## src/rtl/relu_pool_serializer.sv

```systemverilog
// relu_pool_serializer: captures a conv output vector, max-pools it and streams pooled words one per cycle.
// Optional ReLU at capture is enabled by defining RELU_EN.
module relu_pool_serializer #(
    parameter int NUM_INPUTS = 2,
    parameter int WORD_SIZE  = 16,
    parameter int POOL_SIZE  = 1
) (
    input  logic                                 clk_i,
    input  logic                                 reset_i,
    input  logic                                 valid_i,
    output logic                                 yumi_o,
    input  logic [NUM_INPUTS-1:0][WORD_SIZE-1:0] data_i,
    output logic                                 valid_o,
    input  logic                                 ready_i,
    output logic [WORD_SIZE-1:0]                 data_o,
    output logic                                 last_o
);
    localparam int POOL = (POOL_SIZE < 1) ? 1 : POOL_SIZE;
    localparam int NUM_OUT = NUM_INPUTS / POOL;
    localparam int IDX_W = $clog2(NUM_OUT + 1);
    localparam logic [IDX_W-1:0] LAST_IDX = IDX_W'(NUM_OUT - 1);

    if (POOL_SIZE < 1 || NUM_INPUTS % POOL != 0) begin : g_bad_cfg
        $error("POOL_SIZE must be >= 1 and divide NUM_INPUTS");
    end

    typedef enum logic {eEMPTY, eSEND} state_e;

    state_e                               ps_q, ps_d;
    logic [IDX_W-1:0]                     idx_q, idx_d;
    logic [NUM_INPUTS-1:0][WORD_SIZE-1:0] buf_q, buf_d;
    logic [NUM_OUT-1:0][WORD_SIZE-1:0]    pool_max;
    logic                                 at_last, fire;

    // Handshakes and next state; a new vector is accepted while the last word of the old one leaves.
    always_comb begin
        valid_o = (ps_q == eSEND);
        at_last = valid_o && (idx_q == LAST_IDX);
        fire    = valid_o && ready_i;
        yumi_o  = !reset_i && valid_i && (ps_q == eEMPTY || (fire && at_last));
        ps_d    = ps_q;
        idx_d   = idx_q;
        buf_d   = buf_q;
        if (yumi_o) begin
            ps_d  = eSEND;
            idx_d = '0;
            buf_d = data_i;
`ifdef RELU_EN
            for (int k = 0; k < NUM_INPUTS; k++)
                if (data_i[k][WORD_SIZE-1]) buf_d[k] = '0;
`endif
        end else if (fire) begin
            ps_d  = at_last ? eEMPTY : eSEND;
            idx_d = at_last ? '0 : idx_q + 1'b1;
        end
    end

    // Signed maximum over each non-overlapping pooling window of the holding register.
    always_comb begin
        for (int o = 0; o < NUM_OUT; o++) begin
            pool_max[o] = buf_q[o*POOL];
            for (int j = 1; j < POOL; j++)
                if ($signed(buf_q[o*POOL+j]) > $signed(pool_max[o])) pool_max[o] = buf_q[o*POOL+j];
        end
    end

    // Select the current pooled word; outputs are zero when nothing is being offered.
    always_comb begin
        data_o = '0;
        for (int o = 0; o < NUM_OUT; o++)
            if (valid_o && idx_q == IDX_W'(o)) data_o = pool_max[o];
        last_o = at_last;
    end

    // State, index and holding register; reset discards any in-flight vector.
    always_ff @(posedge clk_i or posedge reset_i) begin
        if (reset_i) begin
            ps_q  <= eEMPTY;
            idx_q <= '0;
            buf_q <= '0;
        end else begin
            ps_q  <= ps_d;
            idx_q <= idx_d;
            buf_q <= buf_d;
        end
    end
endmodule

```

## config.mk

```make
export PLATFORM = ihp-sg13g2
export DESIGN_NAME = relu_pool_serializer
export DESIGN_NICKNAME = d
export VERILOG_FILES = /design/src/rtl/relu_pool_serializer.sv
export SDC_FILE = /design/constraint.sdc
export NUM_CORES = 1
export LEC_CHECK = 0
export BUFFER_PORTS_ARGS = -buffer_cell sg13g2_buf_2
export CORE_UTILIZATION = 46
export CTS_CLUSTER_SIZE = 4
export DETAILED_ROUTE_END_ITERATION = 8
export GPL_TIMING_DRIVEN = 0
export PLACE_DENSITY = 0.81
export SETUP_SLACK_MARGIN = 0.4
export SLEW_MARGIN = 15
export SYNTH_ARGS = -nofsm -noshare
export SYNTH_HDL_FRONTEND = slang
export SYNTH_SLANG_ARGS = --single-unit
```

## constraint.sdc

```tcl
create_clock -name clk_i -period 1.21 [get_ports clk_i]
set_clock_uncertainty 0.2 [all_clocks]
set_input_delay 0.242 -clock clk_i [delete_from_list [all_inputs] [get_ports clk_i]]
set_output_delay 0.242 -clock clk_i [all_outputs]
set_load 0.02 [all_outputs]
```

==> out/metrics.cfg <==
[outcome]
status = complete, but fails checks
violations = negative setup slack

[route]
drc = 0
vias_per_cell = 5.229
drtIter0Drc = 46
drt_pass1_iterations = 4
drtAntennaViolNets = 0
wl_per_cell_um = 28.20
routed-via-count = 1255
drt-total-wl_mm = 6.767

[grt]
antenna_found_initial = 0
grt_max_degree = 9
grt_pass1_wl_mm = 10.47
grt_pass1_vias = 1457
grt_usage_pct = 7.262
overflow = 0

[finish]
finalNonFillerCells = 240
antennaDiodeCount = 0
finalNetCount = 273
fill_cells = 241
drive_gt1_share_pct = 48.75
syn_to_final_growth_pct = 52.05

[clock_tree]
cts_root_buf = buf_4
htreeDepth = 3
clock_latency_ps = 220
path_clk_slew_ps = 40
numCtsBuffers = 9
cts_buffer_depth = 2
ctsHoldBuffers = 0
clkSinkCount = 35
cts_tree = built

[critical_path]
crit_family = buffers and inverters
startpoint_type = flop
crit_arrival_ps = 1090
worstPathRequired_ps = 770
crit_path_top_delay_cell = dfrbpq_2
r2r_slack_ps = -200
cp_cell_sequence = nand3b_1 -> buf_8 -> buf_16 -> buf_16 -> nor2_2 -> a21o_1 -> buf_8
critPathMaxFanout = 8
end_kind = output port
cpPeakStageDelay_ps = 190
path_buf_inv = 4
worst-setup-path-type = reg -> out

[pwr]
p_leak_nw = 145.9
power-per-cell-area_nw_per_um2 = 1238
ir_drop_mv = 10.61
p_total_mw = 5.576

[timing]
rsz0062_at_grt = yes
setup_violations = 50
slew_viol_final = 0
fin_tns_setup_ps = -9914
setup_slack_ps = -319.5
fmax_mhz = 653.8
tightest_slew_ps = 139.6
min_period_ps = 1530
drv_fanout = 0
fin_crit_sh_pct = 126.4
slew_headroom_pct = 94.43
hold_viol = 0

[floorplanning]
row_count = 20
start_util_pct = 49.19
nWellTaps = 0
die_w_um = 115.3
core_um2 = 6024
io_pins = 55
die_area_um2 = 13280
chipHeight_um = 115.3

[place]
dp_hpwl_mm = 4.839
dp_cells = 203
gp_congestion = 0.5464
port_buffers = 54

[logic_synthesis]
ys_warn_count = 1
syn_area_um2 = 2963
yosysUniqueCellTypes = 17
synthCells = 139
synth_seq_cells = 35
syn_area_per_cell_um2 = 21.32
synth_seq_area_share_pct = 57.87
synth_nets = 175

[flow_run]
drv_cap = 0

[min_path]
holdCritPathClass = in -> reg

-- what timing repair did --
| item | CTS | global route |
|---|---|---|
| endpoints found under the setup margin | 75 | 78 |
| resized for setup | 55 | 13 |
| setup buffers | 18 | 5 |
| pin swaps | 5 | 7 |
| hold endpoints to repair | 0 | 6 |
-- sequential cells by signal, summed over array words and instances (netlist names) --
name,count
buf_q,32
idx_q,2
valid_o,1
-- through the flow --
| stage | hold slack, ps | util (%) | setup WS, ps | cell area [µm²] |
|---|---|---|---|---|
| final | 12.55 | 74.79 | -319.5 | 4505 |
| after global routing | -11.40 | 74.79 | -387.7 | 4505 |
| after CTS | 3.616 | 71.96 | -277.8 | 4335 |
| after detailed placement | 109.3 | 59.61 | -377.9 | 3591 |
| after global placement | 90.63 | 58.40 | -158.4 | 3518 |
| after floorplan | 78.66 | - | 38.81 | 3028 |
-- synthesized netlist by cell type (all sizes together) --
library cell | n | area (µm²)
a21o | 16 | 203.2
and3 | 1 | 12.70
nand2b | 1 | 9.072
nor2 | 17 | 123.4
buf | 6 | 92.53
mux2 | 32 | 586.1
o21ai | 1 | 9.072
nor3 | 2 | 25.40
nand2 | 4 | 29.03
or2 | 1 | 9.072
inv | 20 | 108.9
dfrbpq | 35 | 1715
nand3b | 2 | 25.40
a21oi | 1 | 14.52
-- kinds of logic (layout without fill, tap and decap cells) --
| family | Yosys count | in the layout | synth area share [%] |
|---|---|---|---|
| AOI/OAI and AO/OA | 18 | 18 | 7.655 |
| and+or+nand+nor | 28 | 28 | 7.900 |
| DFF | 35 | 35 | 57.87 |
| muxes | 32 | 32 | 19.78 |
| buffers and inverters | 26 | 127 | 6.797 |
-- power by group --
| group | internal, mW | switching, mW |
|---|---|---|
| clock network | 0.285 | 0.282 |
| registers | 2.33 | 0.189 |
| logic | 1.52 | 0.978 |
-- cells in the final DEF, fill, tap and decap left out --
cell,synthesis,final
buf_16,0,6
dfrbpq_2,0,3
inv_2,0,1
nand2_1,4,4
inv_4,0,1
a21oi_2,1,1
nor2_1,17,5
buf_4,0,13
mux2_2,3,3
buf_2,0,51
buf_1,3,9
inv_8,0,1
nand3b_1,2,2
o21ai_1,1,1
inv_1,20,22
a21o_1,16,16
or2_1,1,1
and3_1,1,1
nor3_2,1,2
mux2_1,29,29
buf_8,3,23
dfrbpq_1,35,32
nand2b_1,1,1
nor2_2,0,12
-- worst paths after layout --
path	from	to	cells after the start
worst max-delay path	idx_q[1]$_DFFE_PP0P_	data_o[13]	7
worst min-delay path	data_i[5]	buf_q[5]$_DFFE_PP0P_	2
worst max register to register	idx_q[0]$_DFFE_PP0P_	buf_q[29]$_DFFE_PP0P_	9
worst min register to register	buf_q[19]$_DFFE_PP0P_	buf_q[19]$_DFFE_PP0P_	1
max in group asynchronous	reset_i	buf_q[17]$_DFFE_PP0P_	4
min in group asynchronous	reset_i	buf_q[4]$_DFFE_PP0P_	2
-- metal layers --
metal   routed length, µm  vias to the layer above  track usage [%]
Metal1                  -                      685                -
Metal2               3707                      559            18.62
Metal3               2977                       11            11.37
Metal5                  0                        -                0
Metal4                 82                        0                0
-- area by class of cell --
type / count / area [µm²] / area share (%)
Multi-Input combinational cell: 78 / 1098 / 24.37
Clock inverter: 5 / 27.22 / 0.6041
Inverter: 20 / 128.8 / 2.859
Buffer: 6 / 148.8 / 3.302
Sequential cell: 35 / 1720 / 38.18
Timing Repair Buffer: 87 / 1252 / 27.79
Clock buffer: 9 / 130.6 / 2.900
Note: power is estimated with default switching activity, not from simulation.
